==> config.mk <==
export PLATFORM = asap7
export DESIGN_NAME = mem_arbiter
export DESIGN_NICKNAME = d
export VERILOG_FILES = /design/src/rtl/mem_arbiter.sv
export SDC_FILE = /design/constraint.sdc
export NUM_CORES = 1
export LEC_CHECK = 0
export ABC_CLOCK_PERIOD_IN_PS = 361
export BUFFER_PORTS_ARGS = -buffer_cell BUFx3_ASAP7_75t_R
export CAP_MARGIN = 10
export CORE_MARGIN = 0.5
export CORE_UTILIZATION = 36
export CORNER = BC
export CTS_CLUSTER_DIAMETER = 50
export DETAILED_ROUTE_END_ITERATION = 16
export GPL_TIMING_DRIVEN = 0
export MAX_ROUTING_LAYER = M5
export PLACE_DENSITY = 0.87
export SYNTH_ARGS = -nofsm -noshare
export SYNTH_HDL_FRONTEND = slang
export SYNTH_SLANG_ARGS = --single-unit
==> constraint.sdc <==
# times in ps, capacitances in fF
create_clock -name i_clk -period 361 [get_ports i_clk]
set_input_delay 36.1 -clock i_clk [delete_from_list [all_inputs] [get_ports i_clk]]
set_output_delay 36.1 -clock i_clk [all_outputs]
set_load 5 [all_outputs]
==> src/rtl/mem_arbiter.sv <==
// Single-port memory arbiter: fetch and load/store share one 1-cycle-latency memory.
// Optional grant/conflict statistics counters are enabled by defining MEM_ARB_STATS_EN.
module mem_arbiter #(
  parameter int unsigned p_WORD_LEN     = 16,
  parameter int unsigned p_ADDR_LEN     = 16,
  parameter int unsigned p_STARVE_LIMIT = 4
) (
  input  logic                  i_clk,
  input  logic                  i_rst,
  input  logic                  i_if_req,
  input  logic [p_ADDR_LEN-1:0] i_if_addr,
  output logic                  o_if_gnt,
  output logic                  o_if_rd_valid,
  output logic [p_WORD_LEN-1:0] o_if_rd_data,
  input  logic                  i_d_req,
  input  logic                  i_d_wr_en,
  input  logic [p_ADDR_LEN-1:0] i_d_addr,
  input  logic [p_WORD_LEN-1:0] i_d_wr_data,
  output logic                  o_d_gnt,
  output logic                  o_d_rd_valid,
  output logic [p_WORD_LEN-1:0] o_d_rd_data,
  output logic [p_ADDR_LEN-1:0] o_mem_addr,
  output logic                  o_mem_wr_en,
  output logic [p_WORD_LEN-1:0] o_mem_wr_data,
`ifdef MEM_ARB_STATS_EN
  input  logic [p_WORD_LEN-1:0] i_mem_rd_data,
  output logic [31:0]           o_cnt_if_gnt,
  output logic [31:0]           o_cnt_d_gnt,
  output logic [31:0]           o_cnt_conflict
`else
  input  logic [p_WORD_LEN-1:0] i_mem_rd_data
`endif
);

  typedef enum logic [1:0] {OWN_NONE, OWN_IF, OWN_DATA} owner_e;

  localparam logic [3:0] STARVE_MAX = 4'(p_STARVE_LIMIT);

  owner_e     owner_q, owner_d;
  logic [3:0] starve_q, starve_d;
  logic       force_if;

  // Grant: a starved fetch beats data, otherwise data has priority.
  always_comb begin
    force_if = (starve_q == STARVE_MAX) && i_if_req;
    o_if_gnt = force_if || (i_if_req && !i_d_req);
    o_d_gnt  = i_d_req && !force_if;
  end

  always_comb begin
    o_mem_addr    = '0;
    o_mem_wr_data = '0;
    if (o_d_gnt) begin
      o_mem_addr    = i_d_addr;
      o_mem_wr_data = i_d_wr_data;
    end else if (o_if_gnt) begin
      o_mem_addr = i_if_addr;
    end
    o_mem_wr_en = o_d_gnt && i_d_wr_en;
  end

  always_ff @(posedge i_clk) begin
    if (i_rst) begin
      owner_q  <= OWN_NONE;
      starve_q <= '0;
    end else begin
      owner_q  <= owner_d;
      starve_q <= starve_d;
    end
  end

  always_comb begin
    owner_d = OWN_NONE;
    if (o_if_gnt)
      owner_d = OWN_IF;
    else if (o_d_gnt && !i_d_wr_en)
      owner_d = OWN_DATA;

    starve_d = '0;
    if (i_if_req && !o_if_gnt)
      starve_d = (starve_q == STARVE_MAX) ? STARVE_MAX : starve_q + 4'd1;
  end

  always_comb begin
    o_if_rd_valid = (owner_q == OWN_IF);
    o_d_rd_valid  = (owner_q == OWN_DATA);
    o_if_rd_data  = o_if_rd_valid ? i_mem_rd_data : '0;
    o_d_rd_data   = o_d_rd_valid  ? i_mem_rd_data : '0;
  end

`ifdef MEM_ARB_STATS_EN
  logic [31:0] cnt_if_q, cnt_d_q, cnt_conf_q;

  always_ff @(posedge i_clk) begin
    if (i_rst) begin
      cnt_if_q   <= '0;
      cnt_d_q    <= '0;
      cnt_conf_q <= '0;
    end else begin
      if (o_if_gnt && cnt_if_q != '1)
        cnt_if_q <= cnt_if_q + 32'd1;
      if (o_d_gnt && cnt_d_q != '1)
        cnt_d_q <= cnt_d_q + 32'd1;
      if (i_if_req && i_d_req && cnt_conf_q != '1)
        cnt_conf_q <= cnt_conf_q + 32'd1;
    end
  end

  assign o_cnt_if_gnt   = cnt_if_q;
  assign o_cnt_d_gnt    = cnt_d_q;
  assign o_cnt_conflict = cnt_conf_q;
`endif

endmodule
Word level (Yosys, flattened, before mapping)

Cells that the tools add are included.

Register bits: 6
Input bits: 69
Word-level logic and storage cells: 31

Add/subtract/negate cells: 1
Equal/unequal tests: 3
Mux-type cells: 8
Bitwise logic cells: 1
Reduce and logical (&&, ||, !) cells: 14

Operators with widths:

| cell                                                            | count |
|---|---|
| 16-bit 2-to-1 mux                                               | 5 |
| 1-bit logical AND                                               | 6 |
| 4-bit by 1-bit adder with 4-bit output, second input constant   | 1 |
| 4-bit by 3-bit == test with 1-bit output, second input constant | 1 |
| 1-bit logical NOT                                               | 4 |
| 2-bit OR reduction                                              | 2 |
| 3-bit 2-to-1 mux                                                | 1 |
| 3-bit OR reduction                                              | 1 |
| 2-bit by 1-bit == test with 1-bit output, second input constant | 1 |
| 2-bit == test, second input constant                            | 1 |
| 2-bit 2-to-1 mux                                                | 1 |
| 1-bit logical OR                                                | 1 |
| 1-bit 2-to-1 mux                                                | 1 |
| 1-bit inverter                                                  | 1 |

Logic depth before layout (Yosys ltp)

Gate-level depths: netlist of the first run.

Depth in word-level cells: 7
Mapped depth: 4

Least setup slack after synthesis of the first run

Ideal clock, no wire load.

Path kind: reg2out
Start: reg starve_q[0]
End: out o_mem_addr[14]
Data arrival time: 155.9 ps
Data required time: 324.9 ps
Setup slack: 169.0 ps
Cell stages (with the launch flop): 5
Buffers on the path: 1
Cell sequence: DFFHQNx1 > NAND2x2 > OR4x2 > BUFx6f > AO32x1

Word-level cells in the longest chain between the ends: 5

Ends and longest elaborated chain:

| item                                                   | RTL line | RTL |
|---|---|---|
| from (decl)                                            | 40       | `logic [3:0] starve_q, starve_d;` |
| from (signal assigned)                                 | 68       | `starve_q <= starve_d;` |
| 4-bit by 3-bit == test with 1-bit output *             | 45       | `force_if = (starve_q == STARVE_MAX) && i_if_req;` |
| 1-bit logical AND *                                    | 45       |  |
| 1-bit logical OR or 1-bit logical NOT (tied branches)  | 46, 47   |  |
| 16-bit 2-to-1 mux or 1-bit logical AND (tied branches) | 56, 47   |  |
| 16-bit 2-to-1 mux *                                    | 53       | `if (o_d_gnt) begin` |
| to (decl)                                              | 22       | `output logic [p_ADDR_LEN-1:0] o_mem_addr,` |

Every way passes the cells marked *; elsewhere a longest branch is shown, timed or not.

Final worst setup path of the first run

Start: reg starve_q[0]
End: out o_mem_addr[9]

The elaborated chain is that of the path after synthesis.

==> flow_metrics.env, run 1 <==
export IMPL_clock_path_buffers=2
export IMPL_fmax_mhz=4260
export IMPL_power_frac_comb_pct=67.0
export IMPL_p_clk_share_pct=14.1
export IMPL_firstDrtPassIters=3
export IMPL_vias=1820
export IMPL_power_density_nw_per_um2=5230
export IMPL_setup_viol=0
export IMPL_die_w_um=7.070
export IMPL_fin_util_pct=75.14
export IMPL_crit_type="reg2out"
export IMPL_drv_cap=0
export IMPL_post_drt_via_cell_ratio=5.796
export IMPL_holdWs_ps=24.34
export IMPL_place_gp_congestion=0.6211
export IMPL_ios=138
export IMPL_layout_drive_gt1_share_pct=67.78
export IMPL_n_antenna_cell=0
export IMPL_timing_rr_start="starve_q[0]$_SDFF_PP0_"
export IMPL_cp_end_kind="output port"
export IMPL_min_path_cells=3
export IMPL_overflow=0
export IMPL_worst_r2r_path_depth=4
export IMPL_critPathMaxFanout=10
export IMPL_start_util_pct=37.27
export IMPL_synth_cell_types=17
export IMPL_drv_slew=0
export IMPL_grt_start_max_net_pins=11
export IMPL_whs_endpoint="owner_q[1]$_SDFF_PP0_"
export IMPL_ir_drop_mv=1.211
export IMPL_arrival_ps=199
export IMPL_rows=22
export IMPL_avgSynthCellArea_um2=0.1021
export IMPL_skew_ps=1.106
export IMPL_cts_sinks=6
export IMPL_hold_start="i_d_wr_en"
export IMPL_dpl_cell_area_um2=26.54
export IMPL_dp_hpwl_um=389.9
export IMPL_ys_seq_elements=6
export IMPL_wirelength_um=458
export IMPL_post_route_min_period_ps=234.7
export IMPL_grt_use_total_pct=14.39
export IMPL_instances_no_fill=314
export IMPL_design_area_um2=26.75
export IMPL_post_route_drc_count=0
export IMPL_cp_required_ps=325
export IMPL_p_int_mw=0.08671
export IMPL_postCtsSetupRepairBufs=0
export IMPL_swShare_pct=38.01
export IMPL_wl_per_cell_um=1.459
export IMPL_grt_setup_unrepaired="false"
export IMPL_period_share_pct=65.02
export IMPL_dp_cells=311
export IMPL_drt_iter0_markers=21
export IMPL_r2r_end="owner_q[0]$_SDFF_PP0_"
export IMPL_power_switching_mw=0.05318
export IMPL_syn2layout_area_growth_pct=101.6
export IMPL_grt_pass1_vias=1792
export IMPL_portBuffers=137
export IMPL_reg2reg_setup_slack_ps=207
export IMPL_nets=341
export IMPL_seqPwrFrac_pct=18.9
export IMPL_relSlewSlack_pct=84.76
export IMPL_finalSetupTns_ps=0
export IMPL_detail_route_antenna_nets=0
export IMPL_cts_tree="done"
export IMPL_tightest_slew_ps=48.75
export IMPL_yosys_warnings=1
export IMPL_synthesis_area_um2=13.27
export IMPL_die_h_um=7.070
export IMPL_cts_made_buffers=3
export IMPL_hold_class="in2reg"
export IMPL_root_buffer="BUFx2"
export IMPL_start_kind="flop"
export IMPL_grt_pass1_wl_um=733
export IMPL_core_area_um2=35.60
export IMPL_clk_latency_ps=26
export IMPL_die_area_um2=49.98
export IMPL_syn_num_nets=199
export IMPL_cts_max_level=1
export IMPL_cts_resized=0
export IMPL_outcome="finished clean"
export IMPL_hold_buffers=0
export IMPL_cts_clk_slew_worst_paths_ps=9
export IMPL_syn_inst=130
export IMPL_leakage_nw=19.70
export IMPL_hold_violations=0
export IMPL_yosysSeqAreaShare_pct=13.19
## worst max-delay path by stage
stage                           endpoint              startpoint  cells past startpoint  slack [ps]
after floorplan           o_mem_addr[14]  starve_q[0]$_SDFF_PP0_                      4         169
after global placement    o_mem_addr[14]  starve_q[0]$_SDFF_PP0_                      5         158
after detailed placement   o_mem_addr[9]  starve_q[0]$_SDFF_PP0_                      5         155
after CTS                  o_mem_addr[9]  starve_q[0]$_SDFF_PP0_                      5         126
after global routing       o_mem_addr[9]  starve_q[0]$_SDFF_PP0_                      5         120
final                      o_mem_addr[9]  starve_q[0]$_SDFF_PP0_                      5         126
## routing by layer
| metal | vias to the layer above | routed length (µm) | GRT usage (%) | part of all wire [%] |
|---|---|---|---|---|
| M1 | 763 | - | - | - |
| M2 | 812 | 165 | 22.61 | 36 |
| M3 | 174 | 189 | 20.07 | 41 |
| M4 | 71 | 62 | 6.926 | 14 |
| M5 | 0 | 40 | 4.937 | 8.7 |
| M6 | 0 | 0 | - | 0 |
| M7 | - | 0 | - | 0 |
## power groups by stage
stage                     logic (mW)  clock network [mW]  registers, mW
after floorplan               0.0484                   0         0.0270
final                         0.0938              0.0197         0.0264
after CTS                     0.0941              0.0199         0.0264
after global placement        0.0935                   0         0.0270
after detailed placement      0.0939                   0         0.0270
after global routing          0.0964              0.0213         0.0264
## per-stage QoR
step | power, mW | setup WS (ps)
floorplan | 0.07532 | 169.0
global placement | 0.1205 | 157.6
detailed placement | 0.1209 | 155.4
CTS | 0.1403 | 126.1
global route | 0.1441 | 120.0
finish | 0.1399 | 126.3
## Yosys cell counts
library cell,n,area [µm²]
AND3x1,50,4.374
AND2x2,21,1.837
AO32x1,16,1.866
BUFx2,13,0.9477
INVx1,8,0.3499
DFFHQNx1,6,1.750
AND4x1,4,0.4082
BUFx6f,2,0.2916
XOR2x2,2,0.3208
AND5x1,1,0.1166
AO31x2,1,0.2333
BUFx3,1,0.08748
NAND2x2,1,0.1458
OA31x2,1,0.2187
OAI21x1,1,0.1166
OR3x1,1,0.08748
OR4x2,1,0.1166
## registers in the layout, indices dropped and copies added, names as in the netlist
| register | count |
|---|---|
| owner_q | 2 |
| starve_q | 4 |
## cells in the final DEF (no fill, tap or decap)
master / Yosys / layout
BUFx3: 1 / 138
AND3x1: 50 / 50
AND2x2: 21 / 21
BUFx2: 13 / 16
AO32x1: 16 / 16
INVx1: 8 / 8
DFFHQNx1: 6 / 6
AND4x1: 4 / 4
BUFx6f: 2 / 2
XOR2x2: 2 / 2
NAND2x2: 1 / 1
OR4x2: 1 / 1
AO31x2: 1 / 1
OR3x1: 1 / 1
OA31x2: 1 / 1
OAI21x1: 1 / 1
AND5x1: 1 / 1
## cell families (layout without fill, tap and decap cells)
kind of cell	count (synthesis)	count (layout)	share of synthesized area, %
and+or+nand+nor	79	79	53.41
buffers and inverters	24	164	12.64
AOI/OAI and AO/OA	19	19	18.35
DFF	6	6	13.19
xor gates and xnor gates	2	2	2.418
## worst max-delay path, cell delays in order (launching register included)
cell and delay [ps]:
DFFHQNx1 55, NAND2x2 10, OR4x2 43, BUFx6f 20, AO32x1 24, BUFx3 17
## final cells by class
class | count | area (µm²)
timing repair buffer | 137 | 11.98
multi-input combinational | 100 | 9.842
fill | 218 | 8.850
sequential | 6 | 1.750
buffer | 16 | 1.327
tap | 44 | 1.283
inverter | 8 | 0.3499
clock buffer | 3 | 0.2187
(Power assumes the default switching activity.)
==> run 2, diff against run 1 <==
ABC_CLOCK_PERIOD_IN_PS = 210   (was 361)
CORE_UTILIZATION = 31   (was 36)
PLACE_DENSITY = 0.79   (was 0.87)
clock period = 210 ps   (was 361 ps; I/O delays follow)
==> run 2 against run 1 <==
Net effect: clock-buffer cell count unchanged; critical path depth unchanged; power up 72%; critical path type unchanged; global-route usage down 1.7 points; final cell count up 2.9%; critical endpoint is now o_mem_addr[10]; register-to-register slack worse by 150 ps.
==> flow_metrics.env, run 2 (synthesized netlist as in run 1, its figures left out) <==
export IMPL_wirelength_um=459
export IMPL_final_cell_mix="BUFx3 (143), AND3x1 (50), AND2x2 (21)"
export IMPL_cp_end_kind="output port"
export IMPL_m2Wirelength_um=163
export IMPL_post_drt_via_cell_ratio=5.681
export IMPL_cts_tree="done"
export IMPL_worst_r2r_path_depth=4
export IMPL_cts_made_buffers=3
export IMPL_rows=24
export IMPL_grt_use_total_pct=12.65
export IMPL_crit_type="reg2out"
export IMPL_start_kind="flop"
export IMPL_cts_sinks=6
export IMPL_arrival_ps=183
export IMPL_hold_buffers=0
export IMPL_instances_no_fill=323
export IMPL_power_switching_mw=0.09115
export IMPL_hold_class="in2reg"
export IMPL_routed_top_layer="M5"
export IMPL_period_share_pct=97.37
export IMPL_drv_slew=0
export IMPL_p_int_mw=0.1497
export IMPL_design_area_um2=27.34
export IMPL_dp_hpwl_um=387.1
export IMPL_seqPwrFrac_pct=18.7
export IMPL_dpl_cell_area_um2=26.65
export IMPL_clk_latency_ps=26
export IMPL_r2r_end="starve_q[3]$_SDFF_PP0_"
export IMPL_preCtsSetupSlack_ps=21.26
export IMPL_start_util_pct=31.60
export IMPL_fin_ws_ps=5.531
export IMPL_p_clk_share_pct=13.9
export IMPL_power_density_nw_per_um2=8812
export IMPL_fill_cells=271
export IMPL_cts_max_level=1
export IMPL_dp_cells=315
export IMPL_layout_commonest_cell="BUFx3"
export IMPL_largest_reg_flops=4
export IMPL_cp_endpoint="o_mem_addr[10]"
export IMPL_critPathMaxFanout=10
export IMPL_top_register="starve_q"
export IMPL_root_buffer="BUFx2"
export IMPL_power_frac_comb_pct=67.4
export IMPL_firstDrtPassIters=2
export IMPL_total_power_mw=0.2409
export IMPL_n_antenna_cell=0
export IMPL_relSlewSlack_pct=87.08
export IMPL_cp_required_ps=189
export IMPL_core_area_um2=41.99
export IMPL_skew_ps=1.221
export IMPL_timing_rr_start="starve_q[0]$_SDFF_PP0_"
export IMPL_place_gp_congestion=0.6123
export IMPL_drv_cap=0
export IMPL_m4_length_um=67
export IMPL_leakage_nw=20.53
export IMPL_grt_pass1_vias=1826
export IMPL_outcome="finished clean"
export IMPL_swShare_pct=37.84
export IMPL_ios=138
export IMPL_reg_largest_list="starve_q x4, owner_q x2"
export IMPL_finalSetupTns_ps=0
export IMPL_post_route_min_period_ps=204.5
export IMPL_layout_drive_gt1_share_pct=69.09
export IMPL_clock_path_buffers=2
export IMPL_grt_start_max_net_pins=11
export IMPL_cts_clk_slew_worst_paths_ps=9
export IMPL_wl_m3_um=174
export IMPL_vias=1835
export IMPL_tightest_slew_ps=41.34
export IMPL_die_area_um2=56.88
export IMPL_setup_viol=0
export IMPL_crit_path_start="starve_q[0]$_SDFF_PP0_"
export IMPL_fmax_mhz=4891
export IMPL_hold_violations=0
export IMPL_grt_setup_unrepaired="false"
export IMPL_die_w_um=7.542
export IMPL_syn2layout_area_growth_pct=106.0
export IMPL_post_route_drc_count=0
export IMPL_detail_route_antenna_nets=0
export IMPL_die_h_um=7.542
export IMPL_grt_pass1_wl_um=749
export IMPL_overflow=0
export IMPL_wl_per_cell_um=1.421
export IMPL_nets=346
export IMPL_reg2reg_setup_slack_ps=61
export IMPL_portBuffers=137
export IMPL_ir_drop_mv=2.375
export IMPL_drt_iter0_markers=25
## run 2: critical path, stage by stage, from the launching register on
cell	delay, ps
DFFHQNx2	47
AND2x2	20
AO31x2	21
BUFx2	24
AO32x1	25
BUFx3	17
## run 2: what timing repair did
action                     4_1_cts  5_1_grt
setup endpoints to repair       21       17
resized for setup                2        0
setup buffers                    2        3
pin swaps                        1        0
## run 2: how the worst min path moves through the flow
stage,start,cells past startpoint,slack [ps],endpoint
6_report,i_d_wr_en,3,10,owner_q[1]$_SDFF_PP0_
5_1_grt,i_d_wr_en,3,9,owner_q[1]$_SDFF_PP0_
4_1_cts,i_d_wr_en,3,9,owner_q[1]$_SDFF_PP0_
3_5_place_dp,i_d_wr_en,3,38,owner_q[1]$_SDFF_PP0_
3_3_place_gp,i_d_wr_en,3,37,owner_q[1]$_SDFF_PP0_
2_1_floorplan,i_d_wr_en,2,26,owner_q[1]$_SDFF_PP0_
## run 2: layer usage
layer,up-vias,GRT usage [%]
M7,-,-
M1,773,-
M2,811,19.81
M6,0,-
M5,0,6.082
M3,179,16.19
M4,72,6.374
## run 2: power groups by stage
stage / clock, mW / sequential, mW / combinational [mW]
after floorplan: 0 / 0.0464 / 0.0831
after global placement: 0 / 0.0464 / 0.161
after detailed placement: 0 / 0.0464 / 0.161
after CTS: 0.0340 / 0.0452 / 0.162
after global routing: 0.0365 / 0.0451 / 0.167
final: 0.0335 / 0.0451 / 0.162
## run 2: through the flow
stage	hold slack [ps]	util, %
5_1_grt	9.376	65.10
2_1_floorplan	25.68	-
3_3_place_gp	37.27	63.47
3_5_place_dp	37.55	63.47
6_report	9.681	65.10
4_1_cts	9.391	64.48
## run 2: area by class of cell
| cell class | count | area, µm² | area share (%) |
|---|---|---|---|
| Inverter | 8 | 0.3499 | 1.280 |
| Timing Repair Buffer | 142 | 12.42 | 45.44 |
| Multi-Input combinational cell | 100 | 9.842 | 36.00 |
| Tap cell | 48 | 1.400 | 5.120 |
| Clock buffer | 3 | 0.2187 | 0.8000 |
| Buffer | 16 | 1.327 | 4.853 |
| Sequential cell | 6 | 1.779 | 6.507 |
==> run 3, diff against run 2 <==
ABC_CLOCK_PERIOD_IN_PS = 200   (was 210)
CORE_UTILIZATION = 34   (was 31)
PLACE_DENSITY = 0.83   (was 0.79)
clock period = 200 ps   (was 210 ps; I/O delays follow)
==> run 3 against run 2 <==
Net effect: the flow now finishes with violations (negative setup slack); wire length is 8.5% higher; largest cell class unchanged; final cell count is 0.62% higher; register-to-register slack worse by 11 ps; combinational power is 6% higher; non-clock buffer count is 5 higher; clock power is 9.3% higher; global-route usage is 2.3 points higher; utilization is 11 points higher; critical endpoint is now o_mem_addr[9]; largest power group unchanged; die area is 7.7% lower.
==> flow_metrics.env, run 3 (synthesized netlist as in run 1, its figures left out) <==
export IMPL_outcome="finished with violations"
export IMPL_violations="negative setup slack"
export IMPL_start_kind="flop"
export IMPL_die_area_um2=52.50
export IMPL_top_register="starve_q"
export IMPL_cts_max_level=1
export IMPL_clk_latency_ps=26
export IMPL_fmax_mhz=4959
export IMPL_finalSetupTns_ps=-6.452
export IMPL_drv_slew=0
export IMPL_power_switching_mw=0.09811
export IMPL_grt_use_total_pct=14.91
export IMPL_hold_class="in2reg"
export IMPL_fin_ws_ps=-1.639
export IMPL_portBuffers=137
export IMPL_cp_required_ps=180
export IMPL_critPathMaxFanout=10
export IMPL_cts_tree="done"
export IMPL_timing_rr_start="starve_q[0]$_SDFF_PP0_"
export IMPL_grt_pass1_wl_um=768
export IMPL_rows=22
export IMPL_nets=352
export IMPL_grt_pass1_vias=1934
export IMPL_whs_endpoint="owner_q[1]$_SDFF_PP0_"
export IMPL_period_share_pct=100.8
export IMPL_drv_cap=0
export IMPL_clock_path_buffers=2
export IMPL_core_area_um2=36.57
export IMPL_drt_iter0_markers=28
export IMPL_seqPwrFrac_pct=18.5
export IMPL_start_util_pct=36.28
export IMPL_wl_per_cell_um=1.532
export IMPL_grt_setup_unrepaired="true"
export IMPL_instances_no_fill=325
export IMPL_die_w_um=7.246
export IMPL_reg2reg_setup_slack_ps=50
export IMPL_tightest_slew_ps=31.12
export IMPL_n_antenna_cell=0
export IMPL_p_int_mw=0.1583
export IMPL_hold_buffers=0
export IMPL_overflow=0
export IMPL_ios=138
export IMPL_setup_viol=10
export IMPL_vias=1939
export IMPL_layout_drive_gt1_share_pct=70.82
export IMPL_ir_drop_mv=2.785
export IMPL_power_density_nw_per_um2=9179
export IMPL_r2r_end="starve_q[3]$_SDFF_PP0_"
export IMPL_leakage_nw=21.56
export IMPL_post_route_min_period_ps=201.6
export IMPL_crit_type="reg2out"
export IMPL_hold_start="i_d_wr_en"
export IMPL_largest_reg_flops=4
export IMPL_firstDrtPassIters=2
export IMPL_detail_route_antenna_nets=0
export IMPL_reg_largest_list="starve_q x4, owner_q x2"
export IMPL_cts_sinks=6
export IMPL_dp_cells=311
export IMPL_post_route_drc_count=0
export IMPL_min_path_cells=3
export IMPL_final_cell_mix="BUFx3 (145), AND3x1 (50), AND2x2 (21)"
export IMPL_dp_hpwl_um=394.3
export IMPL_p_clk_share_pct=14.3
export IMPL_holdWs_ps=8.095
export IMPL_relSlewSlack_pct=90.28
export IMPL_die_h_um=7.246
export IMPL_place_gp_congestion=0.6080
export IMPL_root_buffer="BUFx2"
export IMPL_arrival_ps=182
export IMPL_syn2layout_area_growth_pct=110.5
export IMPL_skew_ps=0.8921
export IMPL_layout_commonest_cell="BUFx3"
export IMPL_swShare_pct=38.26
export IMPL_hold_violations=0
export IMPL_post_drt_via_cell_ratio=5.966
export IMPL_wirelength_um=498
export IMPL_cts_clk_slew_worst_paths_ps=10
export IMPL_worst_r2r_path_depth=4
export IMPL_power_frac_comb_pct=67.2
export IMPL_grt_start_max_net_pins=11
export IMPL_cp_end_kind="output port"
export IMPL_cts_made_buffers=3
run 3: cell count changes in the layout (fill, tap and decap cells not counted):
cell,previous run,this run
BUFx6f,2,3
INVx2,0,3
DFFHQNx2,2,3
OR4x1,0,1
DFFHQNx1,4,3
BUFx4f,0,2
BUFx3,143,145
INVx1,8,5
run 3: layer usage:
layer | vias to the layer above | routed length [µm] | GRT usage (%) | share of wire (%)
M3 | 181 | 217 | 21.93 | 44
M7 | - | 0 | - | 0
M6 | 0 | 0 | - | 0
M2 | 900 | 162 | 23.26 | 33
M1 | 788 | - | - | -
M5 | 0 | 57 | 6.364 | 11
M4 | 70 | 60 | 4.766 | 12
run 3: power groups by stage:
| stage | Sequential [mW] | Clock, mW | Combinational, mW |
|---|---|---|---|
| after floorplan | 0.0487 | 0 | 0.0873 |
| after global placement | 0.0488 | 0 | 0.169 |
| after detailed placement | 0.0488 | 0 | 0.170 |
| after CTS | 0.0474 | 0.0365 | 0.172 |
| after global routing | 0.0474 | 0.0387 | 0.177 |
| final | 0.0474 | 0.0366 | 0.172 |
run 3: timing repair:
item,in CTS,in global routing
setup endpoints to repair,35,49
endpoints found under the hold margin,0,0
cloned,3,0
pin swaps,13,2
setup buffers,5,3
gates resized for setup,5,6
run 3: worst max-delay path by stage:
stage | slack (ps) | end | start | cells past startpoint
6_report | -2 | o_mem_addr[9] | starve_q[0]$_SDFF_PP0_ | 5
5_1_grt | -7 | o_mem_addr[5] | starve_q[0]$_SDFF_PP0_ | 5
4_1_cts | -4 | o_d_gnt | starve_q[0]$_SDFF_PP0_ | 5
3_5_place_dp | 12 | o_mem_addr[9] | starve_q[0]$_SDFF_PP0_ | 5
3_3_place_gp | 12 | o_mem_addr[14] | starve_q[0]$_SDFF_PP0_ | 5
2_1_floorplan | 24 | o_mem_addr[14] | starve_q[0]$_SDFF_PP0_ | 4
run 3: layout make-up:
cell class	count	area, µm²
clock buffer	3	0.2187
buffer	16	1.400
multi-input combinational	101	9.944
fill	235	8.631
timing repair buffer	147	12.90
tap	44	1.283
sequential	6	1.793
inverter	8	0.3937
run 3: stage by stage:
stage / utilization, % / setup WS [ps] / power [mW] / cell area, µm²
after floorplan: - / 24.12 / 0.1359 / 13.27
after global placement: 72.57 / 12.05 / 0.2177 / 26.54
after detailed placement: 72.57 / 12.34 / 0.2183 / 26.54
after CTS: 75.36 / -3.637 / 0.2560 / 27.56
after global routing: 76.40 / -6.828 / 0.2631 / 27.94
final: 76.40 / -1.639 / 0.2564 / 27.94
run 3: critical path, stage by stage (launching register included):
cell	delay, ps
DFFHQNx2	49
AND2x2	21
AO31x2	22
BUFx4f	20
AO32x1	23
BUFx3	17
